--- src/rtl/frac_div_pkg.sv ---
// Shared types and helpers for the fractional clock-divider scheduler.
// The config struct carries base divisor D and the num/den frame fraction.
package frac_div_pkg;

   localparam int unsigned DivW  = 8;
   localparam int unsigned FracW = 8;

   typedef enum logic {StIdle, StRun} state_e;

   typedef struct packed {
      logic [DivW-1:0]  div;
      logic [FracW-1:0] num;
      logic [FracW-1:0] den;
   } cfg_t;

   function automatic logic cfg_legal(cfg_t c);
      return (c.div >= DivW'(2)) && (c.den != '0) && (c.num <= c.den);
   endfunction

endpackage

--- src/rtl/frac_div_period_gen.sv ---
// Plays out one output period of len_i cycles per start pulse: clk_out high for
// the first floor(len/2) cycles, tick on cycle 0, last_cycle on cycle len-1.
module frac_div_period_gen #(
   parameter int unsigned LW = 9
) (
   input  logic          clk_i,
   input  logic          rst_ni,
   input  logic          start_i,
   input  logic [LW-1:0] len_i,
   output logic          clk_out_o,
   output logic          tick_o,
   output logic          last_cycle_o
);

   logic          busy_q;
   logic [LW-1:0] cnt_q, cnt_d, len_q;
   logic          clk_q, tick_q;

   assign cnt_d        = cnt_q + LW'(1);
   assign last_cycle_o = busy_q & (cnt_q == len_q - LW'(1));
   assign clk_out_o    = clk_q;
   assign tick_o       = tick_q;

   always_ff @(posedge clk_i or negedge rst_ni) begin
      if (!rst_ni) begin
         busy_q <= 1'b0;
         cnt_q  <= '0;
         len_q  <= '0;
         clk_q  <= 1'b0;
         tick_q <= 1'b0;
      end else if (start_i) begin
         busy_q <= 1'b1;
         cnt_q  <= '0;
         len_q  <= len_i;
         clk_q  <= (len_i >> 1) != '0;
         tick_q <= 1'b1;
      end else if (busy_q && !last_cycle_o) begin
         cnt_q  <= cnt_d;
         clk_q  <= cnt_d < (len_q >> 1);
         tick_q <= 1'b0;
      end else begin
         // No follow-on period: park with the output low.
         busy_q <= 1'b0;
         clk_q  <= 1'b0;
         tick_q <= 1'b0;
      end
   end

endmodule

--- src/rtl/frac_div_sched.sv ---
// Fractional clock-divider scheduler: den periods per frame, num of them D+1 long,
// spread by an accumulator. New configs wait in a pending slot for a frame boundary.
module frac_div_sched
   import frac_div_pkg::*;
#(
   parameter int unsigned DW = DivW,
   parameter int unsigned FW = FracW
) (
   input  logic          clk_in,
   input  logic          rst,
   input  logic          en,
   input  logic          cfg_valid,
   output logic          cfg_ready,
   input  logic [DW-1:0] cfg_div,
   input  logic [FW-1:0] cfg_num,
   input  logic [FW-1:0] cfg_den,
   output logic          clk_out,
   output logic          tick,
   output logic          frame_start,
   output logic          cfg_err
);

   state_e        state_q;
   cfg_t          act_q, pend_q, cfg_in, sel_cfg;
   logic          act_vld_q, pend_vld_q;
   logic [FW-1:0] acc_q, acc_d, pidx_q;
   logic [FW:0]   sum;
   logic [DW:0]   len;
   logic          accept, last_cycle, frame_end, start, new_frame, long_per;
   logic          frame_start_q, cfg_err_q;

   assign cfg_in      = '{div: cfg_div, num: cfg_num, den: cfg_den};
   assign cfg_ready   = ~pend_vld_q;
   assign accept      = cfg_valid & ~pend_vld_q;
   assign frame_end   = last_cycle & (pidx_q == act_q.den - FW'(1));
   assign frame_start = frame_start_q;
   assign cfg_err     = cfg_err_q;

   always_comb begin
      start     = 1'b0;
      new_frame = 1'b0;
      case (state_q)
         StIdle: begin
            start     = en & (pend_vld_q | act_vld_q);
            new_frame = 1'b1;
         end
         StRun: begin
            // Leave only at a frame boundary when en has dropped.
            start     = last_cycle & (~frame_end | en);
            new_frame = frame_end;
         end
         default: ;
      endcase
      sel_cfg  = (new_frame && pend_vld_q) ? pend_q : act_q;
      sum      = (new_frame ? '0 : {1'b0, acc_q}) + {1'b0, sel_cfg.num};
      long_per = sum >= {1'b0, sel_cfg.den};
      acc_d    = long_per ? FW'(sum - {1'b0, sel_cfg.den}) : sum[FW-1:0];
      len      = {1'b0, sel_cfg.div} + {{DW{1'b0}}, long_per};
   end

   always_ff @(posedge clk_in or negedge rst) begin
      if (!rst) begin
         state_q       <= StIdle;
         act_q         <= '0;
         pend_q        <= '0;
         act_vld_q     <= 1'b0;
         pend_vld_q    <= 1'b0;
         acc_q         <= '0;
         pidx_q        <= '0;
         frame_start_q <= 1'b0;
         cfg_err_q     <= 1'b0;
      end else begin
         cfg_err_q     <= accept & ~cfg_legal(cfg_in);
         frame_start_q <= start & new_frame;
         if (start) begin
            acc_q  <= acc_d;
            pidx_q <= new_frame ? '0 : pidx_q + FW'(1);
            if (new_frame && pend_vld_q) begin
               act_q      <= pend_q;
               act_vld_q  <= 1'b1;
               pend_vld_q <= 1'b0;
            end
         end
         // accept implies the slot is empty, so this never races the consume above.
         if (accept && cfg_legal(cfg_in)) begin
            pend_q     <= cfg_in;
            pend_vld_q <= 1'b1;
         end
         case (state_q)
            StIdle:  if (start) state_q <= StRun;
            StRun:   if (frame_end && !en) state_q <= StIdle;
            default: state_q <= StIdle;
         endcase
      end
   end

   frac_div_period_gen #(
      .LW (DW + 1)
   ) u_period_gen (
      .clk_i        (clk_in),
      .rst_ni       (rst),
      .start_i      (start),
      .len_i        (len),
      .clk_out_o    (clk_out),
      .tick_o       (tick),
      .last_cycle_o (last_cycle)
   );

endmodule

--- config.mk ---
export PLATFORM = ihp-sg13g2
export DESIGN_NAME = frac_div_sched
export DESIGN_NICKNAME = d
export VERILOG_FILES = /design/src/rtl/frac_div_pkg.sv /design/src/rtl/frac_div_period_gen.sv /design/src/rtl/frac_div_sched.sv
export SDC_FILE = /design/constraint.sdc
export NUM_CORES = 1
export LEC_CHECK = 0
export BUFFER_PORTS_ARGS = -buffer_cell sg13g2_buf_1
export CELL_PAD_IN_SITES_DETAIL_PLACEMENT = 0
export CELL_PAD_IN_SITES_GLOBAL_PLACEMENT = 2
export CORE_MARGIN = 22
export CORE_UTILIZATION = 37
export DETAILED_ROUTE_END_ITERATION = 6
export PLACE_DENSITY = 0.81
export SLEW_MARGIN = 20
export SYNTH_ARGS = -nofsm -noshare
export SYNTH_HDL_FRONTEND = slang
export SYNTH_HIERARCHICAL = 1
export SYNTH_SLANG_ARGS = --single-unit
--- constraint.sdc ---
create_clock -name clk_in -period 3.8 [get_ports clk_in]
set_input_delay 0.76 -clock clk_in [delete_from_list [all_inputs] [get_ports clk_in]]
set_output_delay 0.76 -clock clk_in [all_outputs]
set_load 0.05 [all_outputs]
-- After elaboration in Yosys (flattened, before gate mapping)
Index checks and enable logic that the tools add are counted.
- bits in registers: 90
- latch bits: 0
- RAM bits: 0
- ROM bits: 0
- bits of input ports: 28
- output and inout bits: 5
- logic and storage cells: 78
- memories kept: 0
- $add $sub $neg: 7
- $mul: 0
- divide/modulo/power cells: 0
- order comparisons: 4
- equal/unequal tests: 3
- shift operators: 0
- multiplexer cells: 18
- bitwise gates (word level): 13
- reductions and logical operators: 15
- operators with widths (kind ; count):
    two-way mux 24 bit ; 1
    two-way mux 8 bit ; 3
    two-way mux 9 bit ; 2
    adder 8 x 1 -> 9 bit ; 1
    adder 8 x 8 -> 9 bit ; 1
    adder 9 x 1 -> 9 bit (second input constant) ; 1
    equality test 9 bit ; 1
    >= comparator 9 x 8 -> 1 bit ; 1
    less-than comparator 9 x 8 -> 1 bit ; 1
    two-way mux 1 bit ; 9
    nonzero test 9 bit ; 1
    subtractor 9 x 1 -> 9 bit (second input constant) ; 1
    adder 8 x 1 -> 8 bit (second input constant) ; 1
    equality test 8 bit ; 1
    >= comparator 8 x 2 -> 1 bit (second input constant) ; 1
    <= comparator 8 bit ; 1
    nonzero test 8 bit ; 1
    subtractor 8 x 1 -> 8 bit (second input constant) ; 1
    subtractor 8 bit ; 1
    bitwise AND 1 bit ; 7
    logical AND 1 bit ; 6
    one-hot mux 1 bit (2 select lines) ; 3
    nonzero test 2 bit ; 3
    inverter 1 bit ; 4
    4 further kinds ; 7

-- Depth between registers and ports, before layout
Gate-level depths: netlist (run 1).
- depth in word-level cells: 12
- gate-level depth with buffers: 28
- depth with buffers taken out: 21

-- Modules after synthesis
The synthesis (run 1) kept the hierarchy.
- modules (own cells, without submodules) (module ; times used ; cells an instance ; area an instance (um^2) ; seq. area each (um^2)):
    frac_div_sched ; 1 ; 551 ; 8583.7 ; 3380.2
    frac_div_period_gen ; 1 ; 214 ; 2997.2 ; 1028.8

-- Least setup slack after synthesis (run 1)
OpenSTA, ideal clock, no wires.
- kind: reg2reg
- start: register u_period_gen.len_q[1]
- end: register u_period_gen.clk_q (netlist: u_period_gen/clk_out_o)
- setup time: 0.119 ns
- arrival time: 3.532 ns
- required time: 3.681 ns
- setup slack: 0.149 ns
- cell stages (with the launch flop): 25
- buffers on the path: 5
- clock period less this slack: 3.651 ns
- cell sequence: dfrbpq_1 -> or4_1 -> or4_1 -> a221oi_1 -> buf_2 -> and2_1 -> inv_1 -> or4_1 -> a22oi_1 -> buf_4 -> buf_4 -> mux2_1 -> a221oi_1 -> xor2_1 -> and2_1 -> a221oi_1 -> a221oi_1 -> buf_4 -> buf_4 -> nor3_1 -> nor2_1 -> nand4_1 -> nor4_1 -> a21oi_1 -> a21o_1
- cells in the longest elaborated chain, start to end: 12
- elaborated cells between the ends (all ways): 21
- classes of those cells: add/sub: 3; order compare: 2; eq/ne: 1; mux: 6; bitwise: 5; reduce/logical: 4
- ends and longest elaborated chain (what ; line ; RTL):
    start: declaration ; frac_div_period_gen.sv:16 ; logic [LW-1:0] cnt_q, cnt_d, len_q;
    start signal: assignment ; frac_div_period_gen.sv:34 ; len_q <= len_i;
    subtractor 9 x 1 -> 9 bit * ; frac_div_period_gen.sv:20 ; assign last_cycle_o = busy_q & (cnt_q == len_q - LW'(1));
    equality test 9 bit * ; frac_div_period_gen.sv:20 ;
    bitwise AND 1 bit * ; frac_div_period_gen.sv:20 ;
    via last_cycle ; frac_div_sched.sv:29 ; logic accept, last_cycle, frame_end, start, new_frame, long_per;
    bitwise AND 1 bit * ; frac_div_sched.sv:35 ; assign frame_end = last_cycle & (pidx_q == act_q.den - FW'(1));
    one-hot mux 1 bit (2 select lines) * ; frac_div_sched.sv:42 ; case (state_q)
    logical AND 1 bit ; frac_div_sched.sv:54 ; sel_cfg = (new_frame && pend_vld_q) ? pend_q : act_q;
    two-way mux 24 bit ; - ;
    adder 8 x 8 -> 9 bit ; frac_div_sched.sv:55 ; sum = (new_frame ? '0 : {1'b0, acc_q}) + {1'b0, sel_cfg.num};
    >= comparator 9 x 8 -> 1 bit ; frac_div_sched.sv:56 ; long_per = sum >= {1'b0, sel_cfg.den};
    adder 8 x 1 -> 9 bit * ; frac_div_sched.sv:58 ; len = {1'b0, sel_cfg.div} + {{DW{1'b0}}, long_per};
    via len[1] ; frac_div_sched.sv:28 ; logic [DW:0] len;
    nonzero test 9 bit * ; frac_div_period_gen.sv:35 ; clk_q <= (len_i >> 1) != '0;
    two-way mux 1 bit * ; frac_div_period_gen.sv:31 ; end else if (start_i) begin
    end signal: assignment ; frac_div_period_gen.sv:39 ; clk_q <= cnt_d < (len_q >> 1);
    end: declaration ; frac_div_period_gen.sv:17 ; logic clk_q, tick_q;
The timed path passes the listed nets; every way through them passes the cells marked *.
A chain may end at the register's enable or synchronous reset.

-- Worst setup path in the final report (run 1)
- start: register u_period_gen.len_q[0]
- end: register u_period_gen.clk_q (netlist: u_period_gen/clk_out_o)
Same word-level chain as after synthesis.

==> impl_results.rst, run 1 <==
.. list-table::
   :header-rows: 1

   * - Metric
     - Value
   * - Number of synthesized register bits
     - 90
   * - Number of buffers on the longest clock path
     - 2
   * - Detailed-placement wirelength estimate
     - approximately 18 mm
   * - Horiz. Die Dim
     - ~220 um
   * - Post-layout instance area
     - around 13000 um^2
   * - Antenna violations before repair
     - 0
   * - Final worst path period share
     - a little over nine tenths
   * - Clk pin slew, worst setup/hold paths
     - 30 ps
   * - Number of slew-limit violations in the final report
     - 0
   * - Leftover overflow at the end of global routing
     - 0
   * - Distinct cell type count after synthesis
     - 32
   * - Total number of yosys warnings
     - 4
   * - Total power divided by cell area
     - 268 nW/um^2
   * - Top cell by count, worst path
     - sg13g2_nor4_2
   * - Sequential share of the synthesized area
     - a little under two fifths
   * - Critical path data arrival time
     - between 3000 and 4000 ps
   * - RSZ-0062 raised after global routing
     - true
   * - Count of inserted tapcells
     - 0
   * - Status
     - complete, but fails checks
   * - Final Skew
     - approximately 6.2 ps
   * - Wire length of the first global-routing pass
     - approximately 36 mm
   * - Slew margin rel.
     - approximately 88%
   * - Sink Count
     - 90
   * - Delay of the slowest cell on the worst path
     - roughly 230 ps
   * - Layout fillers
     - about 1900
   * - Mean Syn Cell Area
     - ~15 um^2
   * - Final setup vio count
     - 0
   * - Ordered cell list for the critical path
     - nor4_2 -> mux2_1 -> a22oi_1 -> a221oi_1 -> and2_2 -> inv_2 -> or4_1 -> a22oi_1 -> buf_8 -> mux2_1 -> o21ai_1 -> nor4_2 -> o21ai_1 -> nand3_1 -> buf_4 -> a221oi_1 -> nor4_2 -> buf_2 -> nor2_2 -> nand3b_1 -> nand4_1 -> nor4_2 -> a21oi_1 -> a21o_1
   * - Post-synthesis instance total
     - about 770
   * - Die outline area
     - 48800 um^2
   * - Post-Place Cells
     - 827
   * - CP Data Required Time
     - about 4000 ps
   * - Highest-count cells in the layout ignoring fill and taps
     - sg13g2_buf_1, sg13g2_dfrbpq_1, sg13g2_mux2_1
   * - Clock period minus final worst setup slack
     - 3710 ps
   * - Hold bufs inserted after CTS
     - 0
   * - Post-detailed-routing wire length
     - about 22 mm
   * - Number of clock buffers inserted by TritonCTS
     - 17
   * - Most common cell after layout, fill and taps aside
     - sg13g2_buf_1
   * - Metal4 Routed Length
     - 712 um
   * - Area growth from synthesis to layout
     - 12.4%
   * - Combined global-route utilization of all metal layers
     - ~6.3%
   * - Placeable core region
     - between 30000 and 40000 um^2
   * - Clock root cell
     - sg13g2_buf_8
   * - Final hold violation count
     - 0
   * - Maximum number of pins on one net before global-route repair
     - 17
   * - Total buffers and inverters traversed by the critical path
     - 4
   * - Net count of the finished layout
     - about 900
   * - Number of input and output port buffers inserted
     - 32
   * - Endpoint kind of the worst setup timing path
     - flip-flop
   * - CTS tree
     - built
   * - Residual antenna-violating net count after detailed routing
     - 0
   * - Slew of the pin with the lowest slew margin
     - a little over 300 ps
   * - Critical-path top delay cell
     - sg13g2_nor4_2
   * - Detail-routed via count per cell
     - about 6.6
   * - Hold WC Path Type
     - reg2reg
   * - Placed cell areas
     - 12000 um^2
   * - Post-Place Worst Slack
     - -86.1 ps
   * - Die Y
     - 221 um
   * - Core Rows
     - 46
   * - Fraction of final layout cells with drive strength greater than 1
     - 5.85%
   * - Final core occ
     - a little over two fifths
   * - Synthesized cell area
     - 11600 um^2
   * - DRC violation total after the first TritonRoute iteration
     - 281
   * - Clock latency on the worst-skew pair
     - roughly 300 ps
   * - Number of vias after detailed routing
     - around 5800
   * - Layout Cells excl Fill
     - just under 900
   * - Max-capacitance violation count
     - 0
   * - Cell type group with the largest total delay on the critical path
     - simple AND/OR/NAND/NOR gates
   * - DRT Pass-1 Iters
     - 4
   * - Routed length on Metal2
     - between 10 and 15 mm
   * - Post-route setup slack
     - ~85 ps
   * - Metal3 wire len
     - between 10 and 15 mm
   * - Sort of element at the start of the critical path
     - flip-flop
   * - VDD IR-drop max
     - about 2600 uV
   * - Top-Level Pins
     - 33
   * - Number of max-fanout violations in the final report
     - 1
   * - Number of global-route vias before repair
     - between 5000 and 6000
   * - Gpl congestion
     - 0.511
   * - Failing checks
     - fanout limit
   * - Number of nets in the synthesized netlist
     - slightly below 800
   * - Highest clock rate
     - 269 MHz
   * - Max FO, Critical Path
     - 7
   * - Standby leakage power
     - around 1200 nW
   * - Starting Density
     - 37.7%
   * - CTS HTree Levels
     - 4
   * - DRC viols
     - 0
   * - ANT cells
     - 0
   * - Critical path type
     - reg2reg
   * - Post-DR wirelength/cell
     - between 20 and 30 um
## cell families after synthesis
| logic type | count (synthesis) | synth area share (%) |
|---|---|---|
| compound gates | 166 | 14.9 |
| xor+xnor | 43 | 5.39 |
| buf+inv | 95 | 6.27 |
| flops | 90 | 38.1 |
| mux | 74 | 11.6 |
| simple gates | 297 | 23.7 |
## sequential cells by signal, summed over array words and instances (netlist names)
register	flops
acc_q	8
act_q	24
act_vld_q	1
cfg_err	1
frame_start	1
pend_q	24
pend_vld_q	1
pidx_q	8
state_q	1
u_period_gen/busy_q	1
u_period_gen/clk_out_o	1
u_period_gen/cnt_q	9
u_period_gen/len_q	9
u_period_gen/tick_o	1
## worst reg2reg max path, stage delays in order, from the launching register on
cell and delay, ps:
sg13g2_dfrbpq_2 190, sg13g2_nor4_2 230, sg13g2_mux2_1 160, sg13g2_a22oi_1 100, sg13g2_a221oi_1 200, sg13g2_and2_2 170, sg13g2_inv_2 30, sg13g2_or4_1 200
sg13g2_a22oi_1 150, sg13g2_buf_8 130, sg13g2_mux2_1 200, sg13g2_o21ai_1 180, sg13g2_nor4_2 110, sg13g2_o21ai_1 140, sg13g2_nand3_1 130, sg13g2_buf_4 110
sg13g2_a221oi_1 220, sg13g2_nor4_2 80, sg13g2_buf_2 130, sg13g2_nor2_2 120, sg13g2_nand3b_1 100, sg13g2_nand4_1 170, sg13g2_nor4_2 170, sg13g2_a21oi_1 80
sg13g2_a21o_1 110
## stage by stage
step | power, mW | hold slack, ps | setup TNS (ps)
after CTS | 3.50 | 289 | 0
after global routing | 3.67 | 302 | -249
final | 3.49 | 284 | 0
after global placement | 2.52 | 273 | 0
after floorplan | 2.31 | 264 | 0
after detailed placement | 2.55 | 281 | -86.1
## timing repair
action,4_1_cts,5_1_grt
setup buffers,5,18
endpoints found under the setup margin,1,16
resized for setup,0,17
cloned,0,0
pin swaps,3,23
## cell usage after synthesis
| cell type | count | area, um^2 |
|---|---|---|
| sg13g2_a21o_1 | 21 | 267 |
| sg13g2_a21oi_1 | 46 | 417 |
| sg13g2_a221oi_1 | 24 | 348 |
| sg13g2_a22oi_1 | 10 | 108 |
| sg13g2_and2_1 | 22 | 200 |
| sg13g2_and3_1 | 3 | 38.1 |
| sg13g2_and4_1 | 3 | 43.5 |
| sg13g2_buf_1 | 41 | 298 |
| sg13g2_buf_2 | 7 | 63.5 |
| sg13g2_buf_4 | 6 | 87.1 |
| sg13g2_buf_8 | 3 | 70.8 |
| sg13g2_dfrbpq_1 | 90 | 4410 |
| sg13g2_inv_1 | 38 | 207 |
| sg13g2_mux2_1 | 74 | 1340 |
| sg13g2_nand2_1 | 57 | 414 |
| sg13g2_nand2b_1 | 20 | 181 |
| sg13g2_nand3_1 | 29 | 263 |
| sg13g2_nand3b_1 | 9 | 114 |
| sg13g2_nand4_1 | 12 | 131 |
| sg13g2_nor2_1 | 54 | 392 |
| sg13g2_nor2_2 | 1 | 10.9 |
| sg13g2_nor2b_1 | 19 | 172 |
| sg13g2_nor3_1 | 26 | 236 |
| sg13g2_nor3_2 | 6 | 98.0 |
| sg13g2_nor4_1 | 9 | 98.0 |
| sg13g2_nor4_2 | 3 | 65.3 |
| sg13g2_o21ai_1 | 65 | 590 |
| sg13g2_or2_1 | 8 | 72.6 |
| sg13g2_or3_1 | 7 | 88.9 |
| sg13g2_or4_1 | 9 | 131 |
| sg13g2_xnor2_1 | 25 | 363 |
| sg13g2_xor2_1 | 18 | 261 |
## power by group
part	switching [mW]	total [mW]	internal, mW
registers	0.157	1.74	1.58
clock network	0.296	0.932	0.635
logic	0.430	0.823	0.393
## final cells by class
cell class              instances  area [um^2]  share of cell area, %
clock inverters                 6         32.7                  0.251
multi-input cells             580         6510                   50.0
inverters                      38          209                   1.60
repair buffers                141         1100                   8.46
flip-flops and latches         90         4410                   33.9
clock buffers                  17          749                   5.76
## final timing paths
path                                  startpoint                endpoint  slack (ps)  depth (start not counted)
max in group asynchronous                    rst              pend_q[16]        2150                          5
min                                    act_vld_q               act_vld_q         280                          1
min in group asynchronous                    rst               pend_q[9]         740                          1
max                        u_period_gen/len_q[0]  u_period_gen/clk_out_o          90                         24
min reg2reg                            act_vld_q               act_vld_q         280                          1
max reg2reg                u_period_gen/len_q[0]  u_period_gen/clk_out_o          90                         24
## layer usage
layer / share of wire (%) / vias to the layer above / GRT usage, %
Metal4: 3.2 / 6 / 0.0730
Metal3: 46 / 157 / 10.3
Metal1: - / 2977 / -
Metal5: 0.15 / - / 0
Metal2: 51 / 2611 / 15.3
Note: power is estimated with default switching activity, not from simulation.
==> inputs of run 2 (changes only) <==
--- a/config.mk
+++ b/config.mk
@@ -9,9 +9,11 @@
 export CELL_PAD_IN_SITES_DETAIL_PLACEMENT = 0
 export CELL_PAD_IN_SITES_GLOBAL_PLACEMENT = 2
 export CORE_MARGIN = 22
-export CORE_UTILIZATION = 37
+export CORE_UTILIZATION = 38
+export CTS_BUF_LIST = sg13g2_buf_8
+export CTS_CLUSTER_SIZE = 5
 export DETAILED_ROUTE_END_ITERATION = 6
-export PLACE_DENSITY = 0.81
+export PLACE_DENSITY = 0.83
 export SLEW_MARGIN = 20
 export SYNTH_ARGS = -nofsm -noshare
 export SYNTH_HDL_FRONTEND = slang
==> run 2 against run 1 <==
The run ends with fanout limit, setup timing unresolved; clock power fell by 38%; sequential cell count unchanged; setup slack lost 100 ps; largest power group unchanged; critical endpoint unchanged; final cell count grew 0.80%; combinational power grew 3.0%; wire length rose by 0.87%; global-route usage grew 0.17 points; critical path depth did not move; die area shrank 2.1%; core utilization decreased by 0.61 points; via count grew 0.37%; sequential share of layout area increased by 0.95 points.
==> impl_results.rst, run 2 (synthesis results as in run 1) <==
.. list-table::
   :header-rows: 1

   * - Metric
     - Value
   * - Status
     - complete, but fails checks
   * - Failing checks
     - fanout limit, setup timing
   * - CTS tree
     - built
   * - Sink Count
     - 90
   * - Slew of the pin with the lowest slew margin
     - ~330 ps
   * - Wire length of the first global-routing pass
     - between 30 and 40 mm
   * - Core Rows
     - 46
   * - Starting Density
     - about two fifths
   * - Post-layout instance area
     - around 13000 um^2
   * - Number of clock buffers inserted by TritonCTS
     - 17
   * - Number of buffers on the longest clock path
     - 2
   * - Hold bufs inserted after CTS
     - 0
   * - Final Skew
     - 9.06 ps
   * - Delay of the slowest cell on the worst path
     - around 240 ps
   * - Combined global-route utilization of all metal layers
     - under 10%
   * - Placed cell areas
     - 11900 um^2
   * - Residual antenna-violating net count after detailed routing
     - 0
   * - Post-DR wirelength/cell
     - 25.7 um
   * - Endpoint kind of the worst setup timing path
     - flip-flop
   * - ANT cells
     - 0
   * - VDD IR-drop max
     - about 6600 uV
   * - Critical path launch point
     - u_period_gen/len_q[2]
   * - Total power divided by cell area
     - ~250 nW/um^2
   * - Post-route setup slack
     - -19.0 ps
   * - Routed length on Metal2
     - approximately 12 mm
   * - Most common cell after layout, fill and taps aside
     - sg13g2_buf_1
   * - Hold WC Path Type
     - reg2reg
   * - Post-Place Worst Slack
     - -40.3 ps
   * - Final setup vio count
     - 1
   * - Max FO, Critical Path
     - 8
   * - Horiz. Die Dim
     - between 200 and 250 um
   * - Clock period minus final worst setup slack
     - ~3800 ps
   * - Capturing instance or port of the critical path
     - u_period_gen/clk_out_o
   * - Critical path type
     - reg2reg
   * - RSZ-0062 raised after global routing
     - true
   * - Ordered cell list for the critical path
     - nor4_2 -> xnor2_1 -> a22oi_1 -> a221oi_1 -> and2_2 -> inv_2 -> or4_1 -> a22oi_1 -> buf_4 -> mux2_2 -> o21ai_1 -> nor4_2 -> o21ai_1 -> nand3_1 -> buf_2 -> a221oi_1 -> a221oi_1 -> buf_2 -> nor2_2 -> nand3_1 -> xnor2_1 -> nor4_2 -> a21oi_1 -> a21o_1
   * - Critical path data arrival time
     - between 3000 and 4000 ps
   * - Number of max-fanout violations in the final report
     - 1
   * - Placeable core region
     - 30300 um^2
   * - Metal4 Routed Length
     - slightly above 600 um
   * - DRC viols
     - 0
   * - Max-capacitance violation count
     - 0
   * - Clock root cell
     - sg13g2_buf_8
   * - Number of global-route vias before repair
     - 5800
   * - Fraction of final layout cells with drive strength greater than 1
     - 5.23%
   * - Clock latency on the worst-skew pair
     - 240 ps
   * - CP Data Required Time
     - 3920 ps
   * - Standby leakage power
     - between 1000 and 1500 nW
   * - Leftover overflow at the end of global routing
     - 0
   * - Detailed-placement wirelength estimate
     - 17.6 mm
   * - Clk pin slew, worst setup/hold paths
     - around 30 ps
   * - Endpoint of the worst register-to-register path
     - u_period_gen/clk_out_o
   * - Worst R2R Setup Slack
     - -20 ps
   * - Number of vias after detailed routing
     - 5772
   * - Die outline area
     - 47800 um^2
   * - Number of input and output port buffers inserted
     - 32
   * - Final worst path period share
     - 101%
   * - Detail-routed via count per cell
     - between 6 and 7
   * - Metal3 wire len
     - 10.5 mm
   * - Reg2reg path depth
     - 24
   * - DRC violation total after the first TritonRoute iteration
     - around 220
   * - Critical-path top delay cell
     - sg13g2_nor4_2
   * - Highest clock rate
     - about 260 MHz
   * - Sort of element at the start of the critical path
     - flip-flop
   * - Die Y
     - around 220 um
   * - Highest metal layer with signal wires
     - Metal4
   * - DRT Pass-1 Iters
     - 4
   * - Highest-count cells in the layout ignoring fill and taps
     - sg13g2_buf_1, sg13g2_dfrbpq_1, sg13g2_mux2_1
   * - Gpl congestion
     - between 0.5 and 0.6
   * - Layout fillers
     - 1885
   * - Top-Level Pins
     - 33
   * - Number of slew-limit violations in the final report
     - 0
   * - Area growth from synthesis to layout
     - 9.24%
   * - Post-detailed-routing wire length
     - 22.6 mm
   * - CTS HTree Levels
     - 4
   * - Slew margin rel.
     - between 80% and 90%
   * - Startpoint of the most critical register-to-register path
     - u_period_gen/len_q[2]
   * - Count of inserted tapcells
     - 0
   * - Registers with the most flip-flops
     - act_q (24), pend_q (24)
   * - Antenna violations before repair
     - 0
   * - Final hold violation count
     - 0
   * - Net count of the finished layout
     - 903
   * - Maximum number of pins on one net before global-route repair
     - 17
run 2: metal layers:
| metal | vias to the layer above | GRT usage (%) |
|---|---|---|
| Metal5 | - | 0 |
| Metal4 | 0 | 0.102 |
| Metal3 | 133 | 10.6 |
| Metal2 | 2657 | 15.6 |
| Metal1 | 2982 | - |
run 2: worst min path at each step:
stage | start | to | slack, ps | cells after the start
6_report | act_vld_q | act_vld_q | 290 | 1
5_1_grt | act_vld_q | act_vld_q | 310 | 1
4_1_cts | act_vld_q | act_vld_q | 290 | 1
3_5_place_dp | act_vld_q | act_vld_q | 280 | 1
3_3_place_gp | act_vld_q | act_vld_q | 280 | 1
2_1_floorplan | act_vld_q | act_vld_q | 260 | 1
run 2: metrics by stage:
| step | TNS [ps] | cells | utilization, % | hold slack, ps | total power [mW] |
|---|---|---|---|---|---|
| global route | -451 | 879 | 41.8 | 307 | 3.32 |
| detailed placement | -40.3 | 828 | 39.4 | 278 | 2.54 |
| global placement | 0 | 828 | 39.4 | 277 | 2.52 |
| CTS | -6.19 | 866 | 41.2 | 288 | 3.14 |
| finish | -19.0 | 879 | 41.8 | 289 | 3.16 |
| floorplan | 0 | 765 | - | 264 | 2.31 |
run 2: area by class of cell:
cell class                      count  area (um^2)  share of cell area [%]
Clock buffer                       17          401                    3.17
Sequential cell                    90         4410                    34.9
Clock inverter                      6         32.7                   0.258
Multi-Input combinational cell    580         6480                    51.3
Timing Repair Buffer              148         1110                    8.79
Inverter                           38          209                    1.65
run 2: repair_timing:
| item | in CTS | in global routing |
|---|---|---|
| setup endpoints to repair | 1 | 17 |
| setup buffers | 15 | 16 |
| gates resized for setup | 0 | 14 |
| cloned | 0 | 0 |
| pin swaps | 2 | 23 |
run 2: critical path: cells and delay by family, from the launching register on:
kind	cells	cell delay [ps]
buffers and inverters	4	480
muxes	1	210
and+or+nand+nor	8	1260
AOI/OAI and AO/OA	9	1290
xor gates and xnor gates	2	300
DFF	1	190
run 2: where the power goes:
group / switching, mW / internal [mW]
Sequential: 0.154 / 1.58
Combinational: 0.447 / 0.401
Clock: 0.250 / 0.331
==> inputs of run 3 (changes only) <==
--- a/config.mk
+++ b/config.mk
@@ -5,14 +5,14 @@
 export SDC_FILE = /design/constraint.sdc
 export NUM_CORES = 1
 export LEC_CHECK = 0
-export BUFFER_PORTS_ARGS = -buffer_cell sg13g2_buf_1
 export CELL_PAD_IN_SITES_DETAIL_PLACEMENT = 0
 export CELL_PAD_IN_SITES_GLOBAL_PLACEMENT = 2
 export CORE_MARGIN = 22
-export CORE_UTILIZATION = 38
-export CTS_BUF_LIST = sg13g2_buf_8
+export CORE_UTILIZATION = 39
+export CTS_BUF_LIST = sg13g2_buf_16
 export CTS_CLUSTER_SIZE = 5
 export DETAILED_ROUTE_END_ITERATION = 6
+export DONT_BUFFER_PORTS = 1
 export PLACE_DENSITY = 0.83
 export SLEW_MARGIN = 20
 export SYNTH_ARGS = -nofsm -noshare
==> run 3 against run 2 <==
The flow finishes with violations (fanout limit); global-route usage decreased by 0.15 points; non-clock buffer count is 50 lower; clock skew is 4.9 ps lower; critical path depth rose by 2; via count shrank 3.2%; highest routed layer is now Metal5.
==> impl_results.rst, run 3 (synthesis results as in run 1) <==
.. list-table::
   :header-rows: 1

   * - Metric
     - Value
   * - Die outline area
     - between 40000 and 50000 um^2
   * - Launch point of the worst hold path
     - act_vld_q
   * - Clock period minus final worst setup slack
     - 3770 ps
   * - Hold WC Path Type
     - reg2reg
   * - Highest clock rate
     - 265 MHz
   * - Post-DR wirelength/cell
     - 26.7 um
   * - Highest-count cells in the layout ignoring fill and taps
     - sg13g2_dfrbpq_1, sg13g2_buf_1, sg13g2_mux2_1
   * - Slew of the pin with the lowest slew margin
     - about 370 ps
   * - Slew margin rel.
     - 85.3%
   * - CP Data Required Time
     - slightly below 4000 ps
   * - Horiz. Die Dim
     - ~220 um
   * - Fraction of final layout cells with drive strength greater than 1
     - 6.39%
   * - Standby leakage power
     - around 1100 nW
   * - Sink Count
     - 90
   * - Reg2reg path depth
     - 26
   * - DRC violation total after the first TritonRoute iteration
     - 252
   * - Number of vias after detailed routing
     - 5588
   * - Starting Density
     - 39.6%
   * - Status
     - complete, but fails checks
   * - Worst Hold Endpoint
     - act_vld_q
   * - Endpoint of the worst register-to-register path
     - u_period_gen/clk_out_o
   * - Clock root cell
     - sg13g2_buf_16
   * - Most common cell after layout, fill and taps aside
     - sg13g2_dfrbpq_1
   * - Placed cell areas
     - 11600 um^2
   * - Leftover overflow at the end of global routing
     - 0
   * - Number of slew-limit violations in the final report
     - 0
   * - Worst R2R Setup Slack
     - 30 ps
   * - Detail-routed via count per cell
     - ~6.7
   * - Max FO, Critical Path
     - 7
   * - Maximum number of pins on one net before global-route repair
     - 91
   * - Count of inserted tapcells
     - 0
   * - Post-route setup slack
     - 30.8 ps
   * - Antenna violations before repair
     - 0
   * - Clk pwr share
     - about 27%
   * - Number of global-route vias before repair
     - about 5500
   * - Clock latency on the worst-skew pair
     - approximately 220 ps
   * - Residual antenna-violating net count after detailed routing
     - 0
   * - Number of max-fanout violations in the final report
     - 1
   * - Final setup vio count
     - 0
   * - Worst Hold Depth
     - 1
   * - Switching power summed over all nets
     - 872 uW
   * - ANT cells
     - 0
   * - CTS tree
     - built
   * - Die Y
     - about 220 um
   * - Critical path data arrival time
     - around 3900 ps
   * - Post-Place Worst Slack
     - -172 ps
   * - Proportion of total power due to net switching
     - 25.0%
   * - Clk pin slew, worst setup/hold paths
     - about 30 ps
   * - Combined global-route utilization of all metal layers
     - under 10%
   * - Sort of element at the start of the critical path
     - flip-flop
   * - Area growth from synthesis to layout
     - 10.3%
   * - Number of clock buffers inserted by TritonCTS
     - 17
   * - Combinational share of power
     - between 20% and 30%
   * - Max-capacitance violation count
     - 0
   * - Registers with the most flip-flops
     - act_q (24), pend_q (24)
   * - Sequential share of power
     - between 40 and 50%
   * - Failing checks
     - fanout limit
   * - Post-layout instance area
     - around 13000 um^2
   * - Layout Cells excl Fill
     - between 800 and 900
   * - Gpl congestion
     - 0.514
   * - DRT Pass-1 Iters
     - 5
   * - Final hold violation count
     - 0
   * - Post-detailed-routing wire length
     - 22.1 mm
   * - Power after layout
     - roughly 3.5 mW
   * - DRC viols
     - 0
   * - Final Skew
     - 4.17 ps
   * - Net count of the finished layout
     - 853
   * - Top-Level Pins
     - 33
   * - Post-Place Cells
     - ~800
   * - RSZ-0062 raised after global routing
     - true
   * - Final worst path period share
     - 99.2%
   * - CTS HTree Levels
     - 4
   * - Startpoint of the most critical register-to-register path
     - u_period_gen/len_q[2]
   * - Critical path type
     - reg2reg
   * - Total power divided by cell area
     - between 200 and 300 nW/um^2
   * - Total Negative Setup Slacks
     - 0 ps
   * - Core Rows
     - 45
   * - Placeable core region
     - around 30000 um^2
   * - Number of input and output port buffers inserted
     - 0
   * - VDD IR-drop max
     - ~9000 uV
   * - Endpoint kind of the worst setup timing path
     - flip-flop
   * - Wire length of the first global-routing pass
     - 35.1 mm
   * - Number of buffers on the longest clock path
     - 2
   * - Layout fillers
     - approximately 1800
   * - Int Power
     - 2.62 mW
   * - Detailed-placement wirelength estimate
     - ~17 mm
## run 3: layout make-up
cell class / instances / area [um^2] / share of cell area (%)
Multi-Input combinational cell: 580 / 6520 / 51.0
Sequential cell: 90 / 4410 / 34.5
Timing Repair Buffer: 98 / 833 / 6.52
Clock buffer: 17 / 771 / 6.04
Inverter: 38 / 207 / 1.62
Clock inverter: 6 / 32.7 / 0.256
## run 3: critical path, cell delays in order (launching register included)
cell and delay (ps):
sg13g2_dfrbpq_2 190, sg13g2_or4_1 250, sg13g2_o21ai_1 120, sg13g2_nand4_1 150, sg13g2_a221oi_1 160, sg13g2_and2_1 150, sg13g2_inv_1 40, sg13g2_or4_1 200
sg13g2_a22oi_1 160, sg13g2_buf_8 130, sg13g2_buf_16 70, sg13g2_mux2_2 190, sg13g2_o21ai_1 160, sg13g2_nor4_2 100, sg13g2_o21ai_1 160, sg13g2_nand3_1 120
sg13g2_buf_4 110, sg13g2_buf_1 80, sg13g2_a221oi_1 210, sg13g2_nor4_2 80, sg13g2_buf_8 100, sg13g2_nor2_2 110, sg13g2_nand3b_1 100, sg13g2_nand4_1 150
sg13g2_nor4_2 180, sg13g2_a21oi_1 90, sg13g2_a21o_1 110
## run 3: worst max-delay path by stage
stage,to,depth (start not counted),start
5_1_grt,u_period_gen/clk_out_o,26,u_period_gen/len_q[2]
4_1_cts,u_period_gen/clk_out_o,27,u_period_gen/len_q[1]
6_report,u_period_gen/clk_out_o,26,u_period_gen/len_q[2]
3_3_place_gp,u_period_gen/clk_out_o,22,u_period_gen/len_q[0]
3_5_place_dp,u_period_gen/clk_out_o,24,u_period_gen/len_q[1]
2_1_floorplan,u_period_gen/clk_out_o,24,u_period_gen/len_q[1]
## run 3: power by group through the flow
stage | Clock [mW] | Combinational (mW) | Sequential [mW]
after floorplan | 0 | 0.639 | 1.68
after global placement | 0 | 0.738 | 1.74
after detailed placement | 0 | 0.753 | 1.75
after CTS | 0.973 | 0.765 | 1.74
after global routing | 1.01 | 0.885 | 1.77
final | 0.955 | 0.798 | 1.74
## run 3: per-layer routing
metal / wire length [um] / share of wire [%] / track usage (%) / vias up
Metal5: 26 / 0.12 / 0 / -
Metal4: 701 / 3.2 / 0 / 4
Metal3: 10100 / 46 / 10.3 / 137
Metal2: 11300 / 51 / 15.5 / 2560
Metal1: - / - / - / 2887
## run 3: metrics by stage
| step | hold WS [ps] | util [%] |
|---|---|---|
| after detailed placement | 280 | 39.7 |
| after global routing | 295 | 43.7 |
| after global placement | 276 | 39.7 |
| after floorplan | 264 | - |
| final | 286 | 43.7 |
| after CTS | 287 | 42.7 |
## run 3: timing repair
action | CTS | global route
gates cloned | 0 | 0
setup buffers | 8 | 23
setup endpoints to repair | 1 | 17
pin swaps | 10 | 31
hold buffers | 0 | 0
gates resized for setup | 2 | 20
